**src/rtl/gate_tester4.sv**
```systemverilog
// Stimulus-and-check harness for a 4-input combinational gate: walks all 16 input
// vectors, samples y_dut after SETTLE_CYCLES and scores it against TRUTH_TABLE.
// Optional build macro GT_CAPTURE_EN adds the observed[15:0] capture port.
module gate_tester4 #(
    parameter logic [15:0] TRUTH_TABLE   = 16'h7FFF,
    parameter int          SETTLE_CYCLES = 2
) (
    input  logic       clk,
    input  logic       rst,
    input  logic       start,
    output logic       a,
    output logic       b,
    output logic       c,
    output logic       d,
    input  logic       y_dut,
    output logic       busy,
    output logic       done,
    output logic       pass,
    output logic [4:0] fail_count,
    output logic [3:0] first_fail,
    output logic       first_fail_valid
`ifdef GT_CAPTURE_EN
    ,
    output logic [15:0] observed
`endif
);

    localparam logic [1:0] ST_IDLE = 2'd0;
    localparam logic [1:0] ST_RUN  = 2'd1;
    localparam logic [1:0] ST_DONE = 2'd2;

    localparam logic [3:0] SETTLE_LAST = 4'(SETTLE_CYCLES - 1);

    logic [1:0] state_q, state_d;
    logic [3:0] vec_q, vec_d;
    logic [3:0] cnt_q, cnt_d;
    logic [4:0] fail_count_q, fail_count_d;
    logic [3:0] first_fail_q, first_fail_d;
    logic       ffv_q, ffv_d;
    logic       sample_hit;
    logic       mismatch;
`ifdef GT_CAPTURE_EN
    logic [15:0] observed_q, observed_d;
`endif

    assign sample_hit = (state_q == ST_RUN) && (cnt_q == SETTLE_LAST);
    assign mismatch   = (y_dut != TRUTH_TABLE[vec_q]);

    always_comb begin
        state_d      = state_q;
        vec_d        = vec_q;
        cnt_d        = cnt_q;
        fail_count_d = fail_count_q;
        first_fail_d = first_fail_q;
        ffv_d        = ffv_q;
`ifdef GT_CAPTURE_EN
        observed_d   = observed_q;
`endif
        case (state_q)
            ST_IDLE, ST_DONE: begin
                if (start) begin
                    state_d      = ST_RUN;
                    vec_d        = 4'd0;
                    cnt_d        = 4'd0;
                    fail_count_d = 5'd0;
                    first_fail_d = 4'd0;
                    ffv_d        = 1'b0;
`ifdef GT_CAPTURE_EN
                    observed_d   = 16'h0000;
`endif
                end
            end
            ST_RUN: begin
                if (sample_hit) begin
                    if (mismatch) begin
                        fail_count_d = fail_count_q + 5'd1;
                        if (!ffv_q) begin
                            first_fail_d = vec_q;
                            ffv_d        = 1'b1;
                        end
                    end
`ifdef GT_CAPTURE_EN
                    observed_d[vec_q] = y_dut;
`endif
                    // The sampling edge also applies the next vector: no idle gap.
                    if (vec_q == 4'd15) begin
                        state_d = ST_DONE;
                    end else begin
                        vec_d = vec_q + 4'd1;
                        cnt_d = 4'd0;
                    end
                end else begin
                    cnt_d = cnt_q + 4'd1;
                end
            end
            default: state_d = ST_IDLE;
        endcase
    end

    always_ff @(posedge clk or posedge rst) begin
        if (rst) begin
            state_q      <= ST_IDLE;
            vec_q        <= 4'd0;
            cnt_q        <= 4'd0;
            fail_count_q <= 5'd0;
            first_fail_q <= 4'd0;
            ffv_q        <= 1'b0;
`ifdef GT_CAPTURE_EN
            observed_q   <= 16'h0000;
`endif
        end else begin
            state_q      <= state_d;
            vec_q        <= vec_d;
            cnt_q        <= cnt_d;
            fail_count_q <= fail_count_d;
            first_fail_q <= first_fail_d;
            ffv_q        <= ffv_d;
`ifdef GT_CAPTURE_EN
            observed_q   <= observed_d;
`endif
        end
    end

    // Stimulus is forced to zero outside RUN so the gate idles at vector 0.
    assign {a, b, c, d}     = (state_q == ST_RUN) ? vec_q : 4'd0;
    assign busy             = (state_q == ST_RUN);
    assign done             = (state_q == ST_DONE);
    assign pass             = (state_q == ST_DONE) && (fail_count_q == 5'd0);
    assign fail_count       = fail_count_q;
    assign first_fail       = first_fail_q;
    assign first_fail_valid = ffv_q;
`ifdef GT_CAPTURE_EN
    assign observed         = observed_q;
`endif

endmodule

```
**config.mk**
```make
export PLATFORM = ihp-sg13g2
export DESIGN_NAME = gate_tester4
export DESIGN_NICKNAME = d
export VERILOG_FILES = /design/src/rtl/gate_tester4.sv
export SDC_FILE = /design/constraint.sdc
export NUM_CORES = 1
export LEC_CHECK = 0
export ABC_CLOCK_PERIOD_IN_PS = 1500
export BUFFER_PORTS_ARGS = -buffer_cell sg13g2_buf_2
export CAP_MARGIN = 30
export CORE_AREA = 18 18 81 84
export CTS_BUF_LIST = sg13g2_buf_8 sg13g2_buf_16
export DETAILED_ROUTE_END_ITERATION = 8
export DIE_AREA = 0 0 99 102
export PLACE_DENSITY_LB_ADDON = 0.12
export SYNTH_ARGS = -nofsm -noshare
export SYNTH_HDL_FRONTEND = slang
export SYNTH_SLANG_ARGS = --single-unit
```
**constraint.sdc**
```tcl
create_clock -name clk -period 1.5 [get_ports clk]
set_clock_uncertainty 0.05 [all_clocks]
set_input_delay 0.15 -clock clk [delete_from_list [all_inputs] [get_ports clk]]
set_output_delay 0.15 -clock clk [all_outputs]
set_load 0.005 [all_outputs]
```
-- Word-level counts from Yosys, hierarchy flattened
Memory sizes are Yosys's and may differ from the RTL's.
Index checks and enable logic that the tools add are counted.
- magnitude comparators: 1
- equality and inequality tests: 12
- mux-type cells: 25
- divide/modulo/power cells: 0
- $mul: 0
- add/subtract/negate cells: 3
- shift-type cells: 0
- bitwise operators: 0
- reductions and logical operators: 11
- operators by type and width (kind ; number):
    $mux W4 ; 9
    $pmux W4 S2 ; 3
    $mux W5 ; 3
    $pmux W5 S2 ; 1
    $add A4 B1 Y4 const B ; 2
    $reduce_and A4 Y1 ; 2
    $mux W2 ; 3
    $ne A2 B1 Y1 const B ; 3
    $ne A2 B2 Y1 const B ; 3
    $reduce_and A3 Y1 ; 2
    $add A5 B1 Y5 const B ; 1
    $logic_not A5 Y1 ; 1
    $lt A4 B5 Y1 const B ; 1
    $reduce_and A5 Y1 ; 1
    $eq A4 B1 Y1 const B ; 1
    $eq A4 B4 Y1 const B ; 1
    $mux W1 ; 4
    $pmux W2 S2 ; 1
    $ne A3 B3 Y1 const B ; 1
    $eq A2 B1 Y1 const B ; 1
    $eq A2 B2 Y1 const B ; 1
    $logic_and A1 B1 Y1 ; 2
    $logic_not A2 Y1 ; 1
    $pmux W1 S2 ; 1
    other kinds (3) ; 3
- logic and storage cells: 59
- bits of input ports: 4
- output and inout port bits: 17
- latch bits: 0
- bits in writable memories: 0
- bits in read-only memories: 16
- memories kept: 1
- register bits after elaboration: 20
- memory list (name ; words ; bits a word ; rd ports ; clocked after memory_dff ; write ports ; line ; RTL):
    (name not given) ; 16 ; 1 ; 1 ; 0 ; 0 ; 47 ; assign mismatch = (y_dut != TRUTH_TABLE[vec_q]);

-- Longest topological paths before layout
Gate-level depths: netlist of run 1.
- depth after elaboration: 6
- gate-level depth with buffers: 6
- gate-level depth less buffers: 5

-- Worst setup path before layout of run 1
No wires, ideal clock.
- kind: register to register
- from: register vec_q[0]
- to: register fail_count_q[4] (netlist: fail_count[4])
- path buffers: 1
- data arrival time: 1.020 ns
- period minus slack after synthesis: 1.188 ns
- stages on the path, launching flop included: 6
- library setup time: 0.118 ns
- slack: 0.312 ns
- required time: 1.332 ns
- cells stage by stage: dfrbpq_1 -> nand4_1 -> buf_8 -> xor2_1 -> nand3_1 -> mux2_1
- word-level cells in the longest chain between the ends: 5
- ends and longest elaborated chain (element ; line ; RTL):
    start: declaration ; 35 ; logic [3:0] vec_q, vec_d;
    start signal: assignment ; 113 ; vec_q <= vec_d;
    $mem_v2 Z16 W1 ; -- ;
    $mux W1 (implied by the code) ; 47 ;
    $ne A1 B1 Y1 ; 47 ;
    $ne A2 B1 Y1 (no source line) ; -- ;
    $reduce_and A4 Y1 (no source line) ; -- ;
    end signal: assignment ; 115 ; fail_count_q <= fail_count_d;
    end: declaration ; 37 ; logic [4:0] fail_count_q, fail_count_d;
No other way between the ends. The select of a mux whose other input is x is not followed.
A chain may end at the register's enable or synchronous reset.

-- Final worst setup path of run 1
- from: register vec_q[0]
- to: register vec_q[0]
- word-level cells in the longest chain between the ends: 4
- elaborated cells between the ends (all ways): 7
- classes of those cells: add/sub (1); eq/ne (2); mux (3); reduce/logical (1)
- ends and longest elaborated chain (element ; line ; RTL):
    $add A4 B1 Y4 ; 89 ; vec_d = vec_q + 4'd1;
    $mux W4 ; 86 ; if (vec_q == 4'd15) begin
    $mux W4 ; 74 ; if (sample_hit) begin
    $pmux W4 S2 ; 59 ; case (state_q)
Several ways; a longest one is shown, not always the timed one. The select of a mux whose other input is x is not followed.

==> results of run 1 <==
area by class of cell:
cell class	instances	share of cell area (%)
timing repair buffer	30	10.70
inverter	9	2.049
multi-input combinational	101	41.35
clock buffer	5	4.932
sequential	20	40.97
worst max-delay path, delay by kind of cell (launching register included):
family | cells | cell delay (ps)
buf+inv | 1 | 170
mux | 1 | 170
compound gates | 1 | 170
flops | 1 | 260
simple gates | 2 | 340
cells in the final DEF, fill, tap and decap left out, drive strengths merged, types with 2 or more instances in the layout:
cell / instances
a21o: 3
a21oi: 7
a22oi: 4
and2: 7
and3: 2
buf: 35
dfrbpq: 20
inv: 9
mux2: 2
nand2: 7
nand2b: 5
nand3: 18
nand4: 5
nor2: 9
nor2b: 3
nor3: 4
nor4: 7
o21ai: 12
xor2: 3
routing by layer:
layer | wire length, um | part of all wire (%) | global-route usage [%]
Metal5 | 0 | 0 | 0
Metal4 | 150 | 3.9 | 0.1410
Metal2 | 2024 | 52 | 15.66
Metal3 | 1690 | 44 | 8.733
stage by stage:
step                      instances  hold WS (ps)  power, uW
after global placement          160         262.2       1716
after global routing            165         175.2       2236
after CTS                       165         162.9       2115
after detailed placement        160         273.6       1727
after floorplan                 135         224.6       1497
final                           165         166.4       2101
how the worst max path moves through the flow:
stage,to,cells past startpoint
3_5_place_dp,vec_q[0],5
4_1_cts,vec_q[0],5
3_3_place_gp,vec_q[0],5
6_report,vec_q[0],5
5_1_grt,fail_count[3],5
2_1_floorplan,fail_count[4],5
where the power goes:
part	total [uW]	internal (uW)	switching, uW
sequential	1130	991	139
combinational	594	286	308
clock	377	245	132
total	2100	1520	579
cells by family after synthesis:
group,Yosys count
simple gates,69
compound gates,26
flops,20
buf+inv,14
xor+xnor,4
mux,2
flip-flops by register name (all words and copies together), names as in the netlist:
register	count
cnt_q	4
first_fail	4
first_fail_valid	1
fail_count	5
vec_q	4
state_q	2
==> results.txt, run 1 <==
Largest family of logic cells by synthesized area - simple AND/OR/NAND/NOR gates
Worst R2R End - vec_q[0]
PnR worst setup slack - 228.6 ps
Yosys reg bits - 20
P&R area growth vs syn - 15.41%
Hold path start - start
I/O pins - 21
Die Width - 99 um
Req. time, crit path - 1470 ps
First-pass GRT wire length - 6.595 mm
Die area - 10100 sq um
H-tree depth - 2
Total track usage - 5.955%
Buffers on Ports - 20
Pins over their fanout limit - 0
Pwr Density - 878.5 nW/um^2
Vias in the first global route - 1115
Postcts setup bufs - 0
Post-place instance area - 2273 sq um
Grt ovf - 0
Final Hold Fails - 0
GPL Wtd Cong - 0.4504
Vias - 1098
Compound-Gate Fraction of Synth Area - 12.25%
Hold_buf cts - 0
Total Wirelength - 3.865 mm
FP Rows - 17
Share of post-route cells with drive strength above 1 - 16.36%
Hold WC Path Type - in2reg
Dpl ws - 250.7 ps
Antenna viol nets, final - 0
Reg2reg setup slack - 230 ps
Reg2Reg Launch Point - vec_q[0]
RSZ-0062 raised after global routing - no
Final Setup Violations - 0
Core area - 4010 sq um
CP max FO - 8
Hold path cells - 3
Initial antenna violation count - 0
Most used DFF post-synth - dfrbpq_1
Most frequent cells after synthesis - dfrbpq_1 (20), nand3_1 (18), o21ai_1 (12)
Worst VDD drop - 4.923 mV
Synth top area cells - dfrbpq_1 (47%), nand3_1 (7.9%), o21ai_1 (5.3%)
Drt drc - 0
Mean post-synth cell area - 15.35 sq um
Yosys top cell area share - 47.29%
Syn_nets - 139
Area taken by multi-input logic gates - 988.8 sq um
Synth Warn # - 1
Post-route cell area - 2391 sq um
Sequential element share of the synthesized area - 47.29%
Multiplexer share of the synthesized area - 1.751%
Pre-antenna DRT Iters - 4
MaxCap Viol Count - 0
Arr. time, crit path - 1240 ps
Status - completed
Slew Viols, Final - 0
Most frequent cell after synthesis - dfrbpq_1
CP Capture Type - register
Antenna fix cells - 0
Vias per inst - 6.655
CTS Root Cell - buf_8
Max clock buf depth - 2
Hold Path Sink - state_q[1]
Final HPWL DP - 3.000 mm
Max Freq - 786.5 MHz
Distinct cells, synth - 25
XOR/XNOR share of the synthesized area - 2.802%
Routed WL per cell - 23.42 um
Clock Pin Slew Worst Setup and Hold Paths - 30 ps
Starting Density - 51.67%
Slowest stage delay, CP - 260 ps
Chip height - 102 um
DR iter-0 viols - 107
Synth area leader - dfrbpq_1
Fill cell count - 218
Setup crit start kind - register
Worst R2R Path Depth - 5
N_taps - 0
Layout Nets - 171
Crit path from - vec_q[0]
Slew margin rel. - 86.43%
Post-cts resize count - 0
Leak pwr - 0.1136 uW
Period Utilization, post-route - 84.76%
Cell Area, Synth - 2072 sq um
Critical-path top delay cell - dfrbpq_1
CTS buffer count - 5
Simple-Gate Fraction of Synth Area - 30.91%
CP Class - reg2reg
Slew @ Worst Pin - 340.2 ps
Clk sinks - 20
Synthesized instance count - 135
Total negative slack - 0 ps
Critical-path cell list - nand4_1 -> buf_1 -> a21o_1 -> nand2_1 -> mux2_1
TritonCTS clock tree - done
Minimum clock period - 1271 ps
End-of-flow core utilization - 59.64%
Largest net degree at the start of global routing - 9
Register area - 979.8 sq um
Worst-skew pair later-pin latency - 140 ps
(Power assumes the default switching activity.)
==> inputs of run 2 (changes only) <==
ABC_CLOCK_PERIOD_IN_PS = 1000   (was 1500)
CORE_AREA = not set   (was 18 18 81 84)
CORE_MARGIN = 18   (was not set)
CORE_UTILIZATION = 50   (was not set)
DIE_AREA = not set   (was 0 0 99 102)
clock period = 1 ns   (was 1.5 ns; I/O delays follow)
==> run 2 against run 1 <==
The flow now finishes with violations (setup timing). Hold slack got worse by 28 ps. Clock power up 57%. Flip-flop and latch count is the same. Final area grew 24%. Register-to-register slack got worse by 270 ps. Global-route usage grew 1.3 points. Critical path type unchanged. Largest cell class unchanged. Highest routed layer unchanged.
==> results.txt, run 2 (synthesis gave the netlist of run 1 again) <==
Total negative slack - -179.7 ps (was 0 ps)
Core area - 3861 sq um (was 4010 sq um)
CTS buffer count - 5 (unchanged)
Max Freq - 961.9 MHz (was 786.5 MHz)
H-tree depth - 2 (unchanged)
Final Setup Violations - 7 (was 0)
Setup crit start kind - register (unchanged)
MaxCap Viol Count - 0 (unchanged)
Final Non-Filler Cells - 214 (was 165)
Die area - 10080 sq um (was 10100 sq um)
Clock Pin Slew Worst Setup and Hold Paths - 30 ps (about the same)
Final Hold Fails - 0 (unchanged)
Vias in the first global route - 1258 (was 1115)
Post-place instance area - 2567 sq um (was 2273 sq um)
Chip height - 100.4 um (was 102 um)
Grt ovf - 0 (unchanged)
Post-route cell area - 2959 sq um (was 2391 sq um)
Initial antenna violation count - 0 (unchanged)
I/O pins - 21 (unchanged)
Inst Count DP - 196 (was 160)
Slew @ Worst Pin - 190.0 ps (was 340.2 ps)
Drt drc - 0 (unchanged)
Pins over their fanout limit - 0 (unchanged)
Die Width - 100.4 um (was 99 um)
Total Wirelength - 4.764 mm (was 3.865 mm)
Switch Pwr - 1073 uW (was 578.9 uW)
N_taps - 0 (unchanged)
Clk sinks - 20 (unchanged)
Arr. time, crit path - 1010 ps (was 1240 ps)
Hold WC Path Type - in2reg (unchanged)
Failing checks - setup timing
Pre-antenna DRT Iters - 4 (unchanged)
Largest net degree at the start of global routing - 9 (unchanged)
Buf/Inv on CP - 2 (was 1)
DR iter-0 viols - 108 (was 107)
Layout Nets - 217 (was 171)
Largest register FFs - 5 (unchanged)
Critical-path cell list - nand4_1 -> buf_4 -> and3_1 -> nor4_2 -> buf_2 -> o21ai_1 (was nand4_1 -> buf_1 -> a21o_1 -> nand2_1 -> mux2_1)
Period Utilization, post-route - 104.0% (was 84.76%)
Most frequent cells in the layout - buf_2 (36), buf_1 (32), nand3_1 (18) (was buf_2 (21), dfrbpq_1 (20), nand3_1 (18))
Most common cell after layout, fill and taps aside - buf_2 (unchanged)
Slew margin rel. - 92.42% (was 86.43%)
RSZ-0062 raised after global routing - yes (was no)
Cell internal pwr - 2585 uW (was 1522 uW)
PnR worst setup slack - -39.56 ps (was 228.6 ps)
TritonCTS clock tree - done (unchanged)
Slowest stage delay, CP - 180 ps (was 260 ps)
Clk network pwr share - 16.2% (was 18.0%)
Vias per inst - 5.916 (was 6.655)
Req. time, crit path - 970 ps (was 1470 ps)
Antenna viol nets, final - 0 (unchanged)
CP max FO - 6 (was 8)
GPL Wtd Cong - 0.4495 (was 0.4504)
Total track usage - 7.234% (was 5.955%)
Leak pwr - 0.07990 uW (was 0.1136 uW)
Comb pwr share - 39.0% (was 28.3%)
Starting Density - 53.67% (was 51.67%)
Share of post-route cells with drive strength above 1 - 34.11% (was 16.36%)
Final HPWL DP - 3.422 mm (was 3.000 mm)
CTS Root Cell - buf_8 (unchanged)
Status - finished with violations (was completed)
CP Capture Type - register (unchanged)
First-pass GRT wire length - 7.747 mm (was 6.595 mm)
Critical-path top delay cell - dfrbpq_2 (was dfrbpq_1)
Slew Viols, Final - 0 (unchanged)
P&R area growth vs syn - 42.82% (was 15.41%)
Min Hold Slack - 138.0 ps (was 166.4 ps)
Minimum clock period - 1040 ps (was 1271 ps)
FP Rows - 16 (was 17)
CP Class - reg2reg (unchanged)
Pwr Total - 3658 uW (was 2101 uW)
Antenna fix cells - 0 (unchanged)
Worst VDD drop - 14.50 mV (was 4.923 mV)
Sequential fraction of design power - 44.8% (was 53.8%)
Routed WL per cell - 22.26 um (was 23.42 um)
Max clock buf depth - 2 (unchanged)
Vias - 1266 (was 1098)
Pwr Density - 1236 nW/um^2 (was 878.5 nW/um^2)
Worst-skew pair later-pin latency - 140 ps (about the same)
Family with the most delay on the worst path - simple AND/OR/NAND/NOR gates (unchanged)
Switching share of power - 29.33% (was 27.56%)
Buffers on Ports - 20 (unchanged)
-- run 2: changes by cell type in the layout (fill, tap and decap cells not counted), moves of 5 or more --
cell      change
buf_1        +23
buf_2        +15
dfrbpq_1      -9
dfrbpq_2      +9
buf_4         +6
nor4_1        -5
nor4_2        +5
-- run 2: final cells by class --
cell class | count | area [sq um]
Sequential cell | 20 | 996.1
Inverter | 9 | 50.80
Clock buffer | 5 | 117.9
Fill cell | 170 | 901.8
Multi-Input combinational cell | 101 | 1085
Clock inverter | 3 | 16.33
Timing Repair Buffer | 76 | 693.1
-- run 2: routing by layer --
layer | global-route usage [%] | vias up | part of all wire, % | wire, um
Metal5 | 0 | - | 0 | 0
Metal4 | 0.3982 | 0 | 5.0 | 236
Metal3 | 9.646 | 52 | 37 | 1745
Metal2 | 20.31 | 556 | 58 | 2783
Metal1 | - | 658 | - | -
-- run 2: path summary, 6_finish.rpt --
kind | startpoint | endpoint | slack, ps | depth (start not counted)
max | vec_q[0] | first_fail_valid | -40 | 6
min | start | state_q[1] | 140 | 3
max reg2reg | vec_q[0] | first_fail_valid | -40 | 6
min reg2reg | first_fail[1] | first_fail[1] | 280 | 2
max in group asynchronous | rst | cnt_q[1] | 500 | 3
min in group asynchronous | rst | vec_q[3] | 230 | 2
-- run 2: worst min-delay path: stages --
cell      delay [ps]
buf_2             60
nand2b_1          70
o21ai_1           60
-- run 2: through the flow --
stage / setup slack, ps / util, %
5_1_grt: -96.12 / 76.64
6_report: -39.56 / 76.64
4_1_cts: -15.37 / 73.73
2_1_floorplan: -140.3 / -
3_3_place_gp: -9.835 / 66.49
3_5_place_dp: -67.07 / 66.49
-- run 2: power by group through the flow --
| stage | sequential (uW) | combinational (uW) | clock (uW) |
|---|---|---|---|
| final | 1640 | 1430 | 593 |
| after global routing | 1670 | 1580 | 632 |
| after CTS | 1630 | 1300 | 596 |
| after detailed placement | 1630 | 1180 | 0 |
| after global placement | 1620 | 1140 | 0 |
| after floorplan | 1680 | 578 | 0 |
-- run 2: what timing repair did --
item | in CTS | in global routing
gates cloned | 0 | 0
hold buffers | 0 | 0
setup endpoints to repair | 23 | 26
setup buffers | 7 | 5
gates resized for setup | 22 | 18
pin swaps | 11 | 12
==> inputs of run 3 (changes only) <==
ABC_CLOCK_PERIOD_IN_PS = 1200   (was 1000)
CAP_MARGIN = not set   (was 30)
CORE_AREA = 18 18 81 84   (was not set)
CORE_MARGIN = not set   (was 18)
CORE_UTILIZATION = not set   (was 50)
DIE_AREA = 0 0 99 102   (was not set)
clock period = 1.2 ns   (was 1 ns; I/O delays follow)
==> run 3 against run 2 <==
The run now ends clean. Sequential power is 16% lower. Global-route usage is 0.95 points lower. Critical path depth is 2 lower. First-iteration DRC count is 29% lower. Critical path type unchanged.
==> results.txt, run 3 (synthesis gave the netlist of run 1 again) <==
Slew @ Worst Pin - 257.2 ps (was 190.0 ps)
Hold Path Sink - state_q[1] (unchanged)
Post-place instance area - 2380 sq um (was 2567 sq um)
RSZ-0062 raised after global routing - no (was yes)
Worst VDD drop - 10.86 mV (was 14.50 mV)
Largest net degree at the start of global routing - 9 (unchanged)
N_taps - 0 (unchanged)
Drt drc - 0 (unchanged)
Routed WL per cell - 23.08 um (was 22.26 um)
CP Class - reg2reg (unchanged)
Hold path cells - 3 (unchanged)
Critical-path cell list - or2_1 -> nor4_1 -> nand3_1 -> mux2_1 (was nand4_1 -> buf_4 -> and3_1 -> nor4_2 -> buf_2 -> o21ai_1)
CTS buffer count - 5 (unchanged)
Max clock buf depth - 2 (unchanged)
Reg2Reg Launch Point - cnt_q[2] (was vec_q[0])
Worst-skew pair later-pin latency - 140 ps (about the same)
Slew Viols, Final - 0 (unchanged)
Initial antenna violation count - 0 (unchanged)
CP Capture Type - register (unchanged)
P&R area growth vs syn - 21.63% (was 42.82%)
PnR worst setup slack - 79.16 ps (was -39.56 ps)
DR iter-0 viols - 77 (was 108)
Period Utilization, post-route - 93.40% (was 104.0%)
Final Non-Filler Cells - 181 (was 214)
Worst R2R Path Depth - 4 (was 6)
Antenna fix cells - 0 (unchanged)
Hold WC Path Type - in2reg (unchanged)
Vias per inst - 6.276 (was 5.916)
Most common cell after layout, fill and taps aside - buf_1 (was buf_2)
Share of post-route cells with drive strength above 1 - 16.57% (was 34.11%)
Slew margin rel. - 89.74% (was 92.42%)
Clock Pin Slew Worst Setup and Hold Paths - 30 ps (about the same)
Most frequent cells in the layout - buf_1 (24), buf_2 (22), dfrbpq_1 (20) (was buf_2 (36), buf_1 (32), nand3_1 (18))
Max Freq - 892.2 MHz (was 961.9 MHz)
Total Wirelength - 4.177 mm (was 4.764 mm)
H-tree depth - 2 (unchanged)
Hold_buf cts - 0 (unchanged)
Clk sinks - 20 (unchanged)
Min Hold Slack - 177.7 ps (was 138.0 ps)
Arr. time, crit path - 1100 ps (was 1010 ps)
Pins over their fanout limit - 0 (unchanged)
Leak pwr - 0.1054 uW (was 0.07990 uW)
Post-route cell area - 2520 sq um (was 2959 sq um)
TritonCTS clock tree - done (unchanged)
Dpl ws - 66.23 ps (was -67.07 ps)
Worst R2R End - fail_count[4] (was first_fail_valid)
Total track usage - 6.279% (was 7.234%)
Buffers on Ports - 20 (unchanged)
Slowest stage delay, CP - 230 ps (was 180 ps)
GPL Wtd Cong - 0.4494 (was 0.4495)
Final Setup Violations - 0 (was 7)
Vias in the first global route - 1152 (was 1258)
Total negative slack - 0 ps (was -179.7 ps)
Die area - 10100 sq um (was 10080 sq um)
Pre-antenna DRT Iters - 4 (unchanged)
Setup crit start kind - register (unchanged)
CTS Root Cell - buf_8 (unchanged)
Req. time, crit path - 1170 ps (was 970 ps)
MaxCap Viol Count - 0 (unchanged)
Final HPWL DP - 3.154 mm (was 3.422 mm)
Pwr Density - 1081 nW/um^2 (was 1236 nW/um^2)
I/O pins - 21 (unchanged)
Vias - 1136 (was 1266)
Grt ovf - 0 (unchanged)
Inst Count DP - 175 (was 196)
Hold path start - start (unchanged)
Minimum clock period - 1121 ps (was 1040 ps)
Final Hold Fails - 0 (unchanged)
FP Rows - 17 (was 16)
Largest register FFs - 5 (unchanged)
Antenna viol nets, final - 0 (unchanged)
Chip height - 102 um (was 100.4 um)
Die Width - 99 um (was 100.4 um)
Core area - 4010 sq um (was 3861 sq um)
Critical-path top delay cell - or2_1 (was dfrbpq_2)
CP max FO - 8 (was 6)
Starting Density - 51.67% (was 53.67%)
Reg2reg setup slack - 80 ps (was -40 ps)
Status - completed (was finished with violations)
First-pass GRT wire length - 6.991 mm (was 7.747 mm)
Layout Nets - 187 (was 217)
==> run 3: stage by stage <==
stage	power, uW	utilization (%)
2_1_floorplan	1871	-
3_3_place_gp	2208	59.37
3_5_place_dp	2236	59.37
4_1_cts	2727	62.35
5_1_grt	2899	62.85
6_report	2725	62.85
==> run 3: power breakdown <==
group | internal, uW | total [uW] | switching, uW
sequential | 1240 | 1370 | 128
clock | 307 | 478 | 172
combinational | 409 | 880 | 472
==> run 3: how the worst max path moves through the flow <==
stage                    start             to  depth (start not counted)
floorplan             vec_q[0]  fail_count[4]                          5
global placement    state_q[0]       cnt_q[3]                          6
detailed placement  state_q[0]       cnt_q[3]                          6
CTS                 state_q[0]           busy                          5
global route        state_q[0]       vec_q[2]                          6
finish                cnt_q[2]  fail_count[4]                          4
==> run 3: timing repair <==
action | in CTS | in global routing
gates resized for setup | 1 | 3
setup buffers | 0 | 1
pin swaps | 0 | 1
endpoints found under the setup margin | 1 | 15
==> run 3: worst max-delay path, delay by kind of cell (launching register included) <==
kind	cells	cell delay [ps]
multiplexers	1	150
AND/OR/NAND/NOR	3	610
flip-flops	1	200
==> run 3: cell type report <==
class,count,area [sq um]
clock buffer,5,117.9
sequential,20,979.8
timing repair buffer,46,373.8
multi-input combinational,101,999.7
fill,223,1490
inverter,9,48.99
==> run 3: per-layer routing <==
metal	track usage (%)	wire (um)
Metal3	9.104	1731
Metal2	16.78	2364
Metal4	0	80
Metal5	0	0
